===== src/rtl/ctrl_pipeline_pkg.sv =====
// Shared definitions for the control pipeline: opcodes, ALUOp and forwarding
// encodings, and the per-stage control records carried down the pipe.
package ctrl_pipeline_pkg;

  localparam int CP_REG_AW  = 5;
  localparam int CP_ALUOP_W = 2;

  localparam logic [6:0] OP_R      = 7'b0110011;
  localparam logic [6:0] OP_LOAD   = 7'b0000011;
  localparam logic [6:0] OP_STORE  = 7'b0100011;
  localparam logic [6:0] OP_BRANCH = 7'b1100011;
  localparam logic [6:0] OP_IMM    = 7'b0010011;

  localparam logic [CP_ALUOP_W-1:0] ALU_ADD    = 2'b00;
  localparam logic [CP_ALUOP_W-1:0] ALU_BRANCH = 2'b01;
  localparam logic [CP_ALUOP_W-1:0] ALU_RTYPE  = 2'b10;
  localparam logic [CP_ALUOP_W-1:0] ALU_ITYPE  = 2'b11;

  typedef enum logic [1:0] {
    FWD_RF  = 2'b00,
    FWD_WB  = 2'b01,
    FWD_MEM = 2'b10
  } fwd_sel_e;

  typedef struct packed {
    logic                  reg_write;
    logic                  mem_read;
    logic                  mem_write;
    logic                  memto_reg;
    logic                  is_branch;
    logic                  alu_src;
    logic [CP_ALUOP_W-1:0] alu_op;
    logic [CP_REG_AW-1:0]  rs1;
    logic [CP_REG_AW-1:0]  rs2;
    logic [CP_REG_AW-1:0]  rd;
  } ex_ctrl_t;

  typedef struct packed {
    logic                 reg_write;
    logic                 mem_read;
    logic                 mem_write;
    logic                 memto_reg;
    logic [CP_REG_AW-1:0] rd;
  } mem_ctrl_t;

  typedef struct packed {
    logic                 reg_write;
    logic                 memto_reg;
    logic [CP_REG_AW-1:0] rd;
  } wb_ctrl_t;

  function automatic logic is_legal_op(input logic [6:0] op);
    logic legal;
    case (op)
      OP_R, OP_LOAD, OP_STORE, OP_BRANCH, OP_IMM: legal = 1'b1;
      default:                                    legal = 1'b0;
    endcase
    return legal;
  endfunction

endpackage


===== src/rtl/ctrl_pipeline_hazard_fwd.sv =====
// Combinational load-use detection and ALU operand forwarding selects.
module hazard_fwd_unit
  import ctrl_pipeline_pkg::*;
#(
  parameter int REG_AW = CP_REG_AW
) (
  input  logic              id_valid_i,
  input  logic [REG_AW-1:0] id_rs1_i,
  input  logic [REG_AW-1:0] id_rs2_i,
  input  logic              ex_mem_read_i,
  input  logic [REG_AW-1:0] ex_rd_i,
  input  logic [REG_AW-1:0] ex_rs1_i,
  input  logic [REG_AW-1:0] ex_rs2_i,
  input  logic              mem_reg_write_i,
  input  logic [REG_AW-1:0] mem_rd_i,
  input  logic              wb_reg_write_i,
  input  logic [REG_AW-1:0] wb_rd_i,
  output logic              load_use_o,
  output logic [1:0]        fwd_a_o,
  output logic [1:0]        fwd_b_o
);

  // The younger producer (MEM) wins over WB; x0 is hard-wired and never forwarded.
  function automatic logic [1:0] fwd_select(input logic [REG_AW-1:0] src);
    logic [1:0] sel;
    sel = FWD_RF;
    if (mem_reg_write_i && (mem_rd_i != '0) && (mem_rd_i == src)) begin
      sel = FWD_MEM;
    end else if (wb_reg_write_i && (wb_rd_i != '0) && (wb_rd_i == src)) begin
      sel = FWD_WB;
    end
    return sel;
  endfunction

  always_comb begin
    load_use_o = id_valid_i && ex_mem_read_i && (ex_rd_i != '0) &&
                 ((ex_rd_i == id_rs1_i) || (ex_rd_i == id_rs2_i));
    fwd_a_o    = fwd_select(ex_rs1_i);
    fwd_b_o    = fwd_select(ex_rs2_i);
  end

endmodule


===== src/rtl/ctrl_pipeline.sv =====
// Carries decoded control from ID through the EX, MEM and WB pipeline registers,
// with load-use stalling, branch flushing and forwarding selects.
module ctrl_pipeline
  import ctrl_pipeline_pkg::*;
#(
  parameter int REG_AW  = CP_REG_AW,
  parameter int ALUOP_W = CP_ALUOP_W
) (
  input  logic               clk,
  input  logic               rst,
  input  logic               id_valid,
  input  logic [6:0]         id_opcode,
  input  logic               id_reg_write,
  input  logic               id_mem_read,
  input  logic               id_mem_write,
  input  logic               id_memto_reg,
  input  logic               id_is_branch,
  input  logic               id_alu_src,
  input  logic [ALUOP_W-1:0] id_alu_op,
  input  logic [REG_AW-1:0]  id_rs1,
  input  logic [REG_AW-1:0]  id_rs2,
  input  logic [REG_AW-1:0]  id_rd,
  input  logic               ex_zero,
  output logic               stall,
  output logic               flush_if_id,
  output logic               pc_src,
  output logic               illegal_op,
  output logic [ALUOP_W-1:0] ex_alu_op,
  output logic               ex_alu_src,
  output logic [1:0]         fwd_a,
  output logic [1:0]         fwd_b,
  output logic               mem_mem_read,
  output logic               mem_mem_write,
  output logic               wb_reg_write,
  output logic               wb_memto_reg,
  output logic [REG_AW-1:0]  wb_rd
);

  ex_ctrl_t  ex_q,  ex_d;
  mem_ctrl_t mem_q, mem_d;
  wb_ctrl_t  wb_q,  wb_d;
  logic      init_q;

  logic       load_use;
  logic       branch_taken;
  logic       opcode_legal;
  logic       capture;
  logic [1:0] fwd_a_raw;
  logic [1:0] fwd_b_raw;

  hazard_fwd_unit #(
    .REG_AW(REG_AW)
  ) u_hazard_fwd (
    .id_valid_i      (id_valid),
    .id_rs1_i        (id_rs1),
    .id_rs2_i        (id_rs2),
    .ex_mem_read_i   (ex_q.mem_read),
    .ex_rd_i         (ex_q.rd),
    .ex_rs1_i        (ex_q.rs1),
    .ex_rs2_i        (ex_q.rs2),
    .mem_reg_write_i (mem_q.reg_write),
    .mem_rd_i        (mem_q.rd),
    .wb_reg_write_i  (wb_q.reg_write),
    .wb_rd_i         (wb_q.rd),
    .load_use_o      (load_use),
    .fwd_a_o         (fwd_a_raw),
    .fwd_b_o         (fwd_b_raw)
  );

  // A taken branch outranks both the load-use stall and the illegal-opcode pulse,
  // since the ID instruction is being squashed anyway.
  always_comb begin
    branch_taken = ex_q.is_branch && ex_zero;
    opcode_legal = is_legal_op(id_opcode);
    pc_src       = branch_taken && !rst;
    flush_if_id  = pc_src;
    stall        = load_use && !branch_taken && !rst;
    illegal_op   = id_valid && !opcode_legal && !branch_taken && !load_use &&
                   !rst && !init_q;
    fwd_a        = rst ? '0 : fwd_a_raw;
    fwd_b        = rst ? '0 : fwd_b_raw;
    capture      = id_valid && opcode_legal && !load_use && !branch_taken;
  end

  // NOTE: every field gets a default before the conditional fill, so no latch
  // is inferred and a bubble is simply the all-zero record.
  always_comb begin
    ex_d = '0;
    if (capture) begin
      ex_d.reg_write = id_reg_write;
      ex_d.mem_read  = id_mem_read;
      ex_d.mem_write = id_mem_write;
      ex_d.memto_reg = id_memto_reg && id_reg_write;
      ex_d.is_branch = id_is_branch;
      ex_d.alu_src   = id_alu_src;
      ex_d.alu_op    = id_alu_op;
      ex_d.rs1       = id_rs1;
      ex_d.rs2       = id_rs2;
      ex_d.rd        = id_rd;
    end

    mem_d.reg_write = ex_q.reg_write;
    mem_d.mem_read  = ex_q.mem_read;
    mem_d.mem_write = ex_q.mem_write;
    mem_d.memto_reg = ex_q.memto_reg;
    mem_d.rd        = ex_q.rd;

    wb_d.reg_write  = mem_q.reg_write;
    wb_d.memto_reg  = mem_q.memto_reg;
    wb_d.rd         = mem_q.rd;
  end

  // NOTE: state registers use non-blocking assignments so every stage samples
  // the previous stage's value from before this edge.
  always_ff @(posedge clk) begin
    if (rst) begin
      ex_q   <= '0;
      mem_q  <= '0;
      wb_q   <= '0;
      init_q <= 1'b1;
    end else begin
      ex_q   <= ex_d;
      mem_q  <= mem_d;
      wb_q   <= wb_d;
      init_q <= 1'b0;
    end
  end

  always_comb begin
    ex_alu_op     = ex_q.alu_op;
    ex_alu_src    = ex_q.alu_src;
    mem_mem_read  = mem_q.mem_read;
    mem_mem_write = mem_q.mem_write;
    wb_reg_write  = wb_q.reg_write;
    wb_memto_reg  = wb_q.memto_reg;
    wb_rd         = wb_q.rd;
  end

endmodule

===== config.mk =====
export PLATFORM = asap7
export DESIGN_NAME = ctrl_pipeline
export DESIGN_NICKNAME = d
export VERILOG_FILES = /design/src/rtl/ctrl_pipeline_pkg.sv /design/src/rtl/ctrl_pipeline_hazard_fwd.sv /design/src/rtl/ctrl_pipeline.sv
export SDC_FILE = /design/constraint.sdc
export NUM_CORES = 1
export LEC_CHECK = 0
export BUFFER_PORTS_ARGS = -buffer_cell BUFx4_ASAP7_75t_R
export CAP_MARGIN = 25
export CELL_PAD_IN_SITES_DETAIL_PLACEMENT = 0
export CELL_PAD_IN_SITES_GLOBAL_PLACEMENT = 1
export CORE_MARGIN = 1
export CORE_UTILIZATION = 42
export CORNER = BC
export CTS_CLUSTER_SIZE = 16
export DETAILED_ROUTE_END_ITERATION = 10
export GPL_ROUTABILITY_DRIVEN = 0
export PLACE_DENSITY_LB_ADDON = 0.3
export REMOVE_ABC_BUFFERS = 1
export SLEW_MARGIN = 25
export SYNTH_ARGS = -nofsm -noshare
export SYNTH_HDL_FRONTEND = slang
export SYNTH_SLANG_ARGS = --single-unit

===== constraint.sdc =====
# times in ps, capacitances in fF
create_clock -name clk -period 190 [get_ports clk]
set_input_delay 19 -clock clk [delete_from_list [all_inputs] [get_ports clk]]
set_output_delay 19 -clock clk [all_outputs]
set_load 0.5 [all_outputs]

Yosys cells after proc, flatten, opt, wreduce, memory -nomap -nowiden:

Index checks and enable logic that the tools add are counted.

* bitwise logic cells: 1
* mux-type cells: 8
* equality and inequality tests: 11
* reduce and logical (&&, ||, !) cells: 33

Operators by type and width (count)
* $eq A5 B5 Y1: 6
* $logic_and A1 B1 Y1: 22
* $reduce_bool A5 Y1: 3
* $eq A7 B6 Y1 const B: 2
* $mux W2: 4
* $eq A7 B2 Y1 const B: 1
* $eq A7 B5 Y1 const B: 1
* $eq A7 B7 Y1 const B: 1
* $logic_not A1 Y1: 5
* $reduce_or A5 Y1: 1
* $mux W1: 4
* $reduce_or A2 Y1: 1
* $logic_or A1 B1 Y1: 1
* $not A1 Y1: 1

* flip-flop bits (word level): 40
* bits of input ports: 34

Longest topological paths before layout:

Gate-level depths: netlist of run 1.

* word-level depth: 9
* mapped depth: 5
* depth with buffers taken out: 4

Cells and area by module:

Synthesis of run 1 repeated with hierarchy kept, for this count alone.

* cells, all modules: 189
* area total of the unflattened synthesis: 27.060 um^2

By module, submodules not included
* ctrl_pipeline: cells each 142, area each 19.960 um^2, seq. area each 11.664 um^2, instances 1
* hazard_fwd_unit: cells each 47, area each 7.100 um^2, seq. area each 0.000 um^2, instances 1

Least setup slack after synthesis of run 1:

OpenSTA, ideal clock, no wires.

* path type: register to output
* from: register ex_q[4] (netlist name)
* to: output port illegal_op
* buffers on the path: 1
* required time: 171.0 ps
* path slack: 9.0 ps
* arrival: 162.0 ps
* cell stages (with the launch flop): 6
* cell sequence: DFFHQNx1 -> XNOR2x2 -> OR5x1 -> AO21x2 -> BUFx6f -> AND5x1

* word-level cells in the longest chain between the ends: 7
* elaborated cells between the ends (all ways): 10

Ends and longest elaborated chain
* start, declared: line ctrl_pipeline.sv:39 `ex_ctrl_t ex_q, ex_d;`
* start signal, assigned: line ctrl_pipeline.sv:117 `ex_q <= '0;`
* start signal, assigned: line ctrl_pipeline.sv:122 `ex_q <= ex_d;`
* $eq A5 B5 Y1 / $reduce_bool A5 Y1 (equally long branches): line ctrl_pipeline_hazard_fwd.sv:37, ctrl_pipeline_hazard_fwd.sv:36
* $logic_or A1 B1 Y1 / $logic_and A1 B1 Y1 (equally long branches): line ctrl_pipeline_hazard_fwd.sv:37, ctrl_pipeline_hazard_fwd.sv:36
* $logic_and A1 B1 Y1 (*): line ctrl_pipeline_hazard_fwd.sv:36 `load_use_o = id_valid_i && ex_mem_read_i && (ex_rd_i != '0) &&`
* $logic_not A1 Y1 (*): line ctrl_pipeline.sv:78 `illegal_op = id_valid && !opcode_legal && !branch_taken && !load_use &&`
* $logic_and A1 B1 Y1 (*) (2 in a row): line ctrl_pipeline.sv:78
* $logic_and A1 B1 Y1 (*): line ctrl_pipeline.sv:79 `!rst && !init_q;`
* end, declared: line ctrl_pipeline.sv:27 `output logic illegal_op,`

Mark *: on every way between the ends. The rest lies on a longest branch, timed or not.

Worst setup path in the final report of run 1:

* from: register ex_q[4] (netlist name)
* to: output port stall

* word-level cells in the longest chain between the ends: 5
* elaborated cells between the ends (all ways): 8

Ends and longest elaborated chain
* $eq A5 B5 Y1 / $reduce_bool A5 Y1 (equally long branches): line ctrl_pipeline_hazard_fwd.sv:37, ctrl_pipeline_hazard_fwd.sv:36
* $logic_or A1 B1 Y1 / $logic_and A1 B1 Y1 (equally long branches): line ctrl_pipeline_hazard_fwd.sv:37, ctrl_pipeline_hazard_fwd.sv:36
* $logic_and A1 B1 Y1 (*): line ctrl_pipeline_hazard_fwd.sv:36
* $logic_and A1 B1 Y1 (*) (2 in a row): line ctrl_pipeline.sv:77 `stall = load_use && !branch_taken && !rst;`
* end, declared: line ctrl_pipeline.sv:24 `output logic stall,`

Marks and branches as above.

==> run_results.csv, run 1 <==
group,metric,value,unit
place,hpwl,367.6,um
synth,yosysTopAreaCellShare,0.4598,
worst_setup_path,end_kind,"output port",
clock_network,cts_root_buf,"BUFx2",
global_route,grt_overflow,0,
synth,synth_most_common_cell,"DFFHQNx1",
clock_network,cts_sinks,40,
route,drt_pass1_iterations,4,
die,start_util,0.4346,
synth,ys_ff_latch,40,
synth,async_flop_share,0,
route,drtIter0Drc,16,
sta,maxSlewHeadroom,0.8212,
sta,rsz0062_at_grt,"true",
synth,syn_area,25.37,sq um
sta,worst_slew_pin_slew,57.22,ps
route,route.detailed.drc,0,
synth,synthTopCellsByCount,"DFFHQNx1, AND5x1, XNOR2x2",
place,pre_cts_slack,-0.3404,ps
worst_setup_path,crit_path_start_kind,"flop",
power_and_ir_drop,power.density,15650,mW/mm^2
place,numPortBuffers,53,
global_route,grt_max_degree,25,
synth,yosys_warnings,1,
sta,setup_ws,-34.82,ps
sta,final.min_clock_period,224.8,ps
sta,final.setup_skew,2.766,ps
route,wl_per_cell,1.490,um
min_path,hp-class,"input port to flop",
synth,avgSynthCellArea,0.1510,sq um
die,ioPinCount,54,
route,wl,468,um
sta,holdWs,5.579,ps
global_route,grt_use_total,0.06159,
route,ant_nets,0,
final_layout,drive_gt1_frac,0.5310,
global_route,grt_pass1_wl,750,um
power_and_ir_drop,ir_drop,0.004038,V
global_route,grt_pass1_vias,1766,
worst_setup_path,critical_path_class,"flop to output port",
sta,period_share,1.183,
power_and_ir_drop,power.total,0.5581,mW
outcome,violations,"negative setup slack",
final_layout,fill_cells,292,
die,dieArea,95.47,sq um
worst_setup_path,critPathMaxFanout,4,
worst_setup_path,cp_data_required_time,171,ps
sta,setup_viol,6,
flow_run,max-cap-violations,0,
synth,yosysSeqAreaShare,0.4598,
sta,hold_viol,0,
clock_network,htree_levels,2,
sta,maxSlewViolCount,0,
power_and_ir_drop,p_leak,24.06,nW
place,dpl_cell_area,32.34,sq um
synth,ys_types,21,
die,row_count,28,
final_layout,largest_reg_flops,20,
sta,finalSetupTns,-135.0,ps
worst_setup_path,worstPathArrival,206,ps
synth,ys.flop_type,"DFFHQNx1",
synth,synth_area_leaders,"DFFHQNx1, XNOR2x2, AND5x1",
route,vias,1764,
die,die_h,9.771,um
clock_network,cts_buffer_depth,2,
final_layout,design_area,35.66,sq um
die,core_area,58.38,sq um
final_layout,fin_nets,292,
die,die_x,9.771,um
clock_network,cts_tree,"built",
clock_network,numCtsBuffers,5,
sta,fmax,4.448,GHz
final_layout,syn_to_final_growth,40.58,%
route,avgViaCountPerCell,5.618,
final_layout,diodes,0,
clock_network,clock_latency,38,ps
final_layout,largest_register,"ex_q",
synth,syn_inst,168,
synth,synth_top_area_cell,"DFFHQNx1",
clock_network,clk_pin_slew_worst_paths,25,ps
outcome,run_status,"finished, violations left",
-- cell families after synthesis --
logic type      after synthesis  synth area share
xor+xnor                     30            0.1897
buf+inv                      30           0.07241
simple gates                 63            0.2552
flops                        40            0.4598
compound gates                5           0.02299
-- timing repair --
action                                  in CTS  in global routing
setup buffers                                9                  1
hold buffers                                22                  0
endpoints found under the setup margin       6                 13
resized for setup                            8                  0
pin swaps                                   15                  7
hold endpoints to repair                    22                  0
-- critical path, cell delays in order (launching register included) --
cell      delay, ps
DFFHQNx1         50
XNOR2x2          28
OR5x1            32
AO21x2           22
BUFx6f           15
NOR2x2            7
BUFx6f           12
-- layer usage --
layer | global-route usage | wire [um] | up-vias
M1 | - | - | 761
M2 | 0.1042 | 163 | 884
M3 | 0.1324 | 236 | 91
M4 | 0.03477 | 44 | 28
M5 | 0.02926 | 24 | 0
M6 | 0 | 0 | 0
M7 | 0 | 0 | -
-- through the flow --
step | utilization | cells
floorplan | - | 155
global route | 0.6109 | 314
global placement | 0.5539 | 275
detailed placement | 0.5539 | 275
CTS | 0.6094 | 313
finish | 0.6109 | 314
-- power breakdown --
part	switching (mW)	leakage, nW	internal, mW
clock network	0.0966	0.489	0.0778
logic	0.0238	17.0	0.0425
registers	0.00101	6.59	0.316
total	0.121	24.1	0.437
-- final timing paths --
| kind | from | slack [ps] | to | cells past startpoint |
|---|---|---|---|---|
| max | ex_q[4]$_SDFF_PP0_ | -35 | stall | 6 |
| min | id_memto_reg | 6 | ex_q[19]$_SDFF_PP0_ | 3 |
| min reg2reg | ex_q[22]$_SDFF_PP0_ | 32 | mem_q[8]$_SDFF_PP0_ | 1 |
| max reg2reg | ex_q[3]$_SDFF_PP0_ | 1 | ex_alu_src$_SDFF_PP0_ | 6 |
-- cell type report --
class | count | area [sq um] | area share
tap | 56 | 1.633 | 0.04579
inverter | 17 | 0.7436 | 0.02085
clock buffer | 7 | 0.6707 | 0.01881
sequential | 40 | 11.66 | 0.3271
timing repair buffer | 96 | 9.025 | 0.2531
multi-input combinational | 98 | 11.93 | 0.3344
-- cells in the final DEF, fill, tap and decap left out, types with 2 or more instances in the layout --
cell type	instances
AND3x1	2
AND4x1	7
AND5x1	24
BUFx2	28
BUFx3	20
BUFx4	47
BUFx4f	5
BUFx6f	2
DFFHQNx1	40
INVx1	17
NOR2x1	18
OR3x1	4
OR4x1	2
OR5x1	2
XNOR2x2	20
XOR2x2	10
(Power assumes the default switching activity.)
==> run 2, diff against run 1 <==
--- a/config.mk
+++ b/config.mk
@@ -17,6 +17,7 @@
 export GPL_ROUTABILITY_DRIVEN = 0
 export PLACE_DENSITY_LB_ADDON = 0.3
 export REMOVE_ABC_BUFFERS = 1
+export SKIP_CTS_REPAIR_TIMING = 1
 export SLEW_MARGIN = 25
 export SYNTH_ARGS = -nofsm -noshare
 export SYNTH_HDL_FRONTEND = slang
==> run 2 against run 1 <==
  * The run still ends with negative setup slack unresolved
  * Fmax decreased by 0.52%
  * Flip-flop and latch count unchanged
  * Clock skew decreased by 0.31 ps
  * Die area unchanged
  * Register-to-register slack got worse by 7 ps
  * Combinational power about the same
  * Total power about the same
  * Via count decreased by 0.68%
  * Final area decreased by 0.49%
  * Sequential share of layout area increased by 0.24 points
  * First-iteration DRC count decreased by 25%
  * Critical path type unchanged
  * Largest power group unchanged
==> run_results.csv, run 2 (synthesis results as in run 1) <==
group,metric,value,unit
clock_network,htree_levels,2,
die,core_area,58.38,sq um
power_and_ir_drop,clkPwrFrac,0.312,
clock_network,cts_root_buf,"BUFx2",
place,post-place-cells,275,
outcome,run_status,"finished, violations left",
power_and_ir_drop,seq_power_share,0.569,
sta,setup_ws,-36.00,ps
global_route,grt_max_degree,25,
global_route,grt_use_total,0.05812,
route,drt_pass1_iterations,2,
sta,final.setup_skew,2.455,ps
power_and_ir_drop,comb_power_share,0.119,
global_route,grt_pass1_wl,710,um
final_layout,fin_nets,289,
power_and_ir_drop,power.density,15720,mW/mm^2
route,wl_per_cell,1.498,um
route,avgViaCountPerCell,5.633,
die,die_x,9.771,um
sta,hold_viol,0,
clock_network,cts_tree,"built",
final_layout,syn_to_final_growth,39.89,%
final_layout,fill_cells,285,
sta,fmax,4.425,GHz
worst_setup_path,end_kind,"output port",
route,ant_nets,0,
sta,worst_slew_pin_slew,61.21,ps
final_layout,largest_reg_flops,20,
route,route.detailed.drc,0,
power_and_ir_drop,ir_drop,0.004015,V
route,vias,1752,
global_route,grt_overflow,0,
worst_setup_path,critical_path_class,"flop to output port",
die,ioPinCount,54,
final_layout,fin_cells,311,
clock_network,cts_buffer_depth,2,
place,hpwl,367.6,um
die,row_count,28,
sta,rsz0062_at_grt,"true",
route,drtIter0Drc,12,
min_path,hp-class,"input port to flop",
final_layout,largest_register,"ex_q",
clock_network,cts_sinks,40,
sta,finalSetupTns,-176.0,ps
die,start_util,0.4346,
clock_network,clk_pin_slew_worst_paths,24,ps
global_route,grt_pass1_vias,1630,
power_and_ir_drop,p_leak,23.84,nW
clock_network,clock_latency,38,ps
worst_setup_path,crit_path_start_kind,"flop",
final_layout,fin_util,0.6079,
worst_setup_path,critPathMaxFanout,4,
final_layout,final_cell_mix,"BUFx4, DFFHQNx1, BUFx2",
power_and_ir_drop,power.switching,0.1212,mW
sta,setup_viol,14,
die,die_h,9.771,um
sta,period_share,1.189,
flow_run,max-cap-violations,0,
worst_setup_path,worstPathArrival,207,ps
die,dieArea,95.47,sq um
route,wl,466,um
power_and_ir_drop,switching_share,0.2174,
outcome,violations,"negative setup slack",
final_layout,drive_gt1_frac,0.5333,
clock_network,numCtsBuffers,5,
sta,final.min_clock_period,226.0,ps
place,pre_cts_slack,-0.3404,ps
sta,maxSlewHeadroom,0.8087,
power_and_ir_drop,internal_power,0.4365,mW
final_layout,final_common_cell,"BUFx4",
final_layout,diodes,0,
worst_setup_path,cp_data_required_time,171,ps
place,numPortBuffers,53,
sta,maxSlewViolCount,0,
==> run 2: cell types whose count changed in the layout (fill, tap and decap cells not counted), sizes merged <==
| cell | before | now |
|---|---|---|
| BUF | 103 | 100 |
==> run 2: worst max-delay path, cell delays in order, from the launching register on <==
cell	delay [ps]
DFFHQNx1	51
XNOR2x2	28
OR5x1	31
AO21x2	23
BUFx6f	15
NOR2x2	7
BUFx6f	12
==> run 2: path summary, 6_finish.rpt <==
check,from,endpoint,slack (ps),cells after the start
max,ex_q[4]$_SDFF_PP0_,stall,-36,6
min,id_memto_reg,ex_q[19]$_SDFF_PP0_,6,3
max reg2reg,ex_q[3]$_SDFF_PP0_,ex_alu_src$_SDFF_PP0_,-6,7
min reg2reg,ex_q[22]$_SDFF_PP0_,mem_q[8]$_SDFF_PP0_,32,1
==> run 2: metrics by stage <==
step / hold WS (ps) / power [mW] / area, sq um
after floorplan: 9.802 / 0.3474 / 24.28
after global placement: 32.96 / 0.3855 / 32.34
after detailed placement: 33.08 / 0.3860 / 32.34
after CTS: -3.513 / 0.5485 / 33.01
after global routing: 3.948 / 0.5703 / 35.49
final: 5.689 / 0.5578 / 35.49
==> run 2: metal layers <==
metal  vias up  routed length [um]  track usage
M7           -                   0            0
M1         755                   -            -
M2         881                 167      0.09776
M5           0                  24      0.03013
M6           0                   0            0
M4          26                  41      0.03519
M3          90                 233       0.1217
==> run 2: area by class of cell <==
cell class,count,area (sq um),area share
sequential,40,11.69,0.3295
timing repair buffer,93,8.821,0.2486
inverter,17,0.7436,0.02095
multi-input combinational,98,11.93,0.3361
clock buffer,7,0.6707,0.01890
tap,56,1.633,0.04601
==> run 2: power by group through the flow <==
stage	registers (mW)	logic, mW	clock network (mW)
CTS	0.317	0.0555	0.176
floorplan	0.330	0.0171	0
finish	0.317	0.0662	0.174
detailed placement	0.330	0.0555	0
global route	0.318	0.0684	0.184
global placement	0.330	0.0551	0
==> run 3, diff against run 2 <==
--- a/config.mk
+++ b/config.mk
@@ -21,4 +21,6 @@
 export SLEW_MARGIN = 25
 export SYNTH_ARGS = -nofsm -noshare
 export SYNTH_HDL_FRONTEND = slang
+export SYNTH_HIERARCHICAL = 1
+export SYNTH_MINIMUM_KEEP_SIZE = 0
 export SYNTH_SLANG_ARGS = --single-unit
==> run 3 against run 2 <==
  * Clock-buffer cell count did not move
  * Cell count increased by 9.6%
  * Largest power group unchanged
  * Setup slack got worse by 25 ps
  * The flow still finishes with violations (negative setup slack)
  * Final area grew 7.5%
  * Highest routed layer unchanged
==> run_results.csv, run 3 <==
group,metric,value,unit
route,vias,1711,
power_and_ir_drop,seq_power_share,0.570,
final_layout,fin_util,0.6095,
worst_setup_path,end_kind,"output port",
sta,period_share,1.321,
sta,hold_viol,0,
global_route,grt_max_degree,13,
outcome,violations,"negative setup slack",
min_path,hp-class,"input port to flop",
synth,synthTopCellsByCount,"DFFHQNx1, INVx1, XNOR2x2",
power_and_ir_drop,power.switching,0.1296,mW
clock_network,cts_buffer_depth,2,
final_layout,fill_cells,324,
final_layout,fin_nets,316,
flow_run,max-cap-violations,0,
synth,syn_inst,189,
final_layout,drive_gt1_frac,0.6042,
sta,maxSlewHeadroom,0.8154,
sta,rsz0062_at_grt,"true",
die,start_util,0.4324,
sta,maxSlewViolCount,0,
power_and_ir_drop,p_leak,27.62,nW
power_and_ir_drop,internal_power,0.4265,mW
synth,ys_types,21,
final_layout,largest_register,"ex_q",
route,wl_per_cell,1.346,um
global_route,grt_pass1_vias,1659,
sta,final.setup_skew,3.267,ps
synth,yosysSeqAreaShare,0.4310,
synth,avgSynthCellArea,0.1432,sq um
route,drt_pass1_iterations,3,
power_and_ir_drop,power.density,14580,mW/mm^2
synth,syn_area,27.06,sq um
sta,worst_slew_pin_slew,59.06,ps
worst_setup_path,critPathMaxFanout,3,
die,row_count,29,
route,drtIter0Drc,3,
clock_network,clock_latency,39,ps
min_path,hold_depth,3,
sta,holdWs,3.041,ps
worst_setup_path,cp_data_required_time,171,ps
worst_setup_path,critical_path_class,"flop to output port",
route,wl,459,um
worst_setup_path,worstPathArrival,232,ps
die,core_area,62.58,sq um
sta,final.min_clock_period,250.9,ps
clock_network,numCtsBuffers,5,
final_layout,final_cell_mix,"BUFx4, DFFHQNx1, INVx1",
route,avgViaCountPerCell,5.018,
sta,setup_ws,-60.92,ps
sta,fmax,3.985,GHz
worst_setup_path,ff2ff_path_depth,10,
power_and_ir_drop,ir_drop,0.003122,V
synth,ys.flop_type,"DFFHQNx1",
die,die_x,10.03,um
synth,yosysTopAreaCellShare,0.4310,
final_layout,final_common_cell,"BUFx4",
global_route,grt_use_total,0.05794,
die,die_h,10.03,um
synth,yosys_warnings,33,
global_route,grt_overflow,0,
global_route,grt_pass1_wl,725,um
clock_network,htree_levels,2,
final_layout,largest_reg_flops,20,
final_layout,syn_to_final_growth,40.95,%
synth,ys_ff_latch,40,
route,m2_length,163,um
power_and_ir_drop,switching_share,0.2330,
synth,synth_area_leaders,"DFFHQNx1, XNOR2x2, INVx1",
route,ant_nets,0,
die,ioPinCount,54,
synth,async_flop_share,0,
die,dieArea,100.5,sq um
place,numPortBuffers,53,
worst_setup_path,crit_path_start_kind,"flop",
clock_network,cts_tree,"built",
clock_network,cts_root_buf,"BUFx2",
clock_network,cts_sinks,40,
power_and_ir_drop,comb_power_share,0.128,
route,wl_m4,48,um
sta,setup_viol,29,
clock_network,clk_pin_slew_worst_paths,27,ps
route,route.m3.wl,221,um
power_and_ir_drop,clkPwrFrac,0.302,
final_layout,diodes,0,
place,hpwl,376,um
synth,synth_top_area_cell,"DFFHQNx1",
synth,synth_most_common_cell,"DFFHQNx1",
route,route.detailed.drc,0,
outcome,run_status,"finished, violations left",
run 3: cell count changes after synthesis, moves of 2 or more:
| cell | delta |
|---|---|
| AND5x1 | -22 |
| INVx1 | +22 |
| AND2x2 | +11 |
| AND2x4 | +10 |
| BUFx2 | -4 |
| OR3x1 | -4 |
| AND4x1 | +3 |
| AND5x2 | +3 |
| AND3x1 | +2 |
| NOR2x1 | -2 |
| OR5x1 | +2 |
run 3: cell families (layout without fill, tap and decap cells):
logic type | after synthesis | after routing | share of synthesized area
simple gates | 65 | 65 | 0.2694
buf+inv | 48 | 142 | 0.09267
flops | 40 | 40 | 0.4310
xor+xnor | 30 | 30 | 0.1778
compound gates | 6 | 6 | 0.02909
run 3: layout make-up:
type | count | area, sq um | share of cell area
tap | 58 | 1.691 | 0.04434
sequential | 40 | 11.66 | 0.3058
multi-input combinational | 101 | 13.12 | 0.3440
clock inverter | 1 | 0.07290 | 0.001911
timing repair buffer | 95 | 9.127 | 0.2393
clock buffer | 7 | 0.5978 | 0.01567
inverter | 39 | 1.866 | 0.04893
run 3: worst paths after layout:
check                           slack, ps                start                      end
worst min register to register         34  ex_q[19]$_SDFF_PP0_      mem_q[5]$_SDFF_PP0_
worst min-delay path                    3         id_alu_op[1]  ex_alu_op[1]$_SDFF_PP0_
worst max register to register        -33   ex_q[4]$_SDFF_PP0_      ex_q[19]$_SDFF_PP0_
worst max-delay path                  -61   ex_q[4]$_SDFF_PP0_               illegal_op
run 3: critical path, stage by stage (launching register included):
cell and delay, ps:
DFFHQNx1 44, INVx2 12, XNOR2x2 22, AND5x1 30
OA21x2 17, INVx1 5, AND2x2 15, BUFx6f 13
NAND2x2 7, NOR3x1 10, BUFx4f 16
run 3: routing by layer:
metal | global-route usage | up-vias | part of all wire
M3 | 0.1125 | 78 | 0.48
M5 | 0.02723 | 0 | 0.054
M6 | 0 | 0 | 0
M1 | - | 766 | -
M2 | 0.1086 | 841 | 0.36
M4 | 0.03673 | 26 | 0.10
M7 | 0 | - | 0
run 3: per-stage QoR:
step	cells	power, mW	instance area [sq um]	setup WS (ps)	TNS [ps]
floorplan	180	0.3499	26.26	-38.73	-492.1
global placement	306	0.3897	34.79	-27.27	-498.5
detailed placement	306	0.3898	34.79	-28.96	-524.3
CTS	314	0.5481	35.46	-74.81	-689.9
global route	341	0.5710	38.14	-69.11	-784.3
finish	341	0.5561	38.14	-60.92	-647.7
run 3: power groups by stage:
stage                     registers (mW)  logic [mW]  clock network (mW)
after floorplan                    0.330      0.0200                   0
after global placement             0.330      0.0598                   0
after detailed placement           0.330      0.0598                   0
after CTS                          0.317      0.0599               0.171
after global routing               0.317      0.0739               0.180
final                              0.317      0.0714               0.168
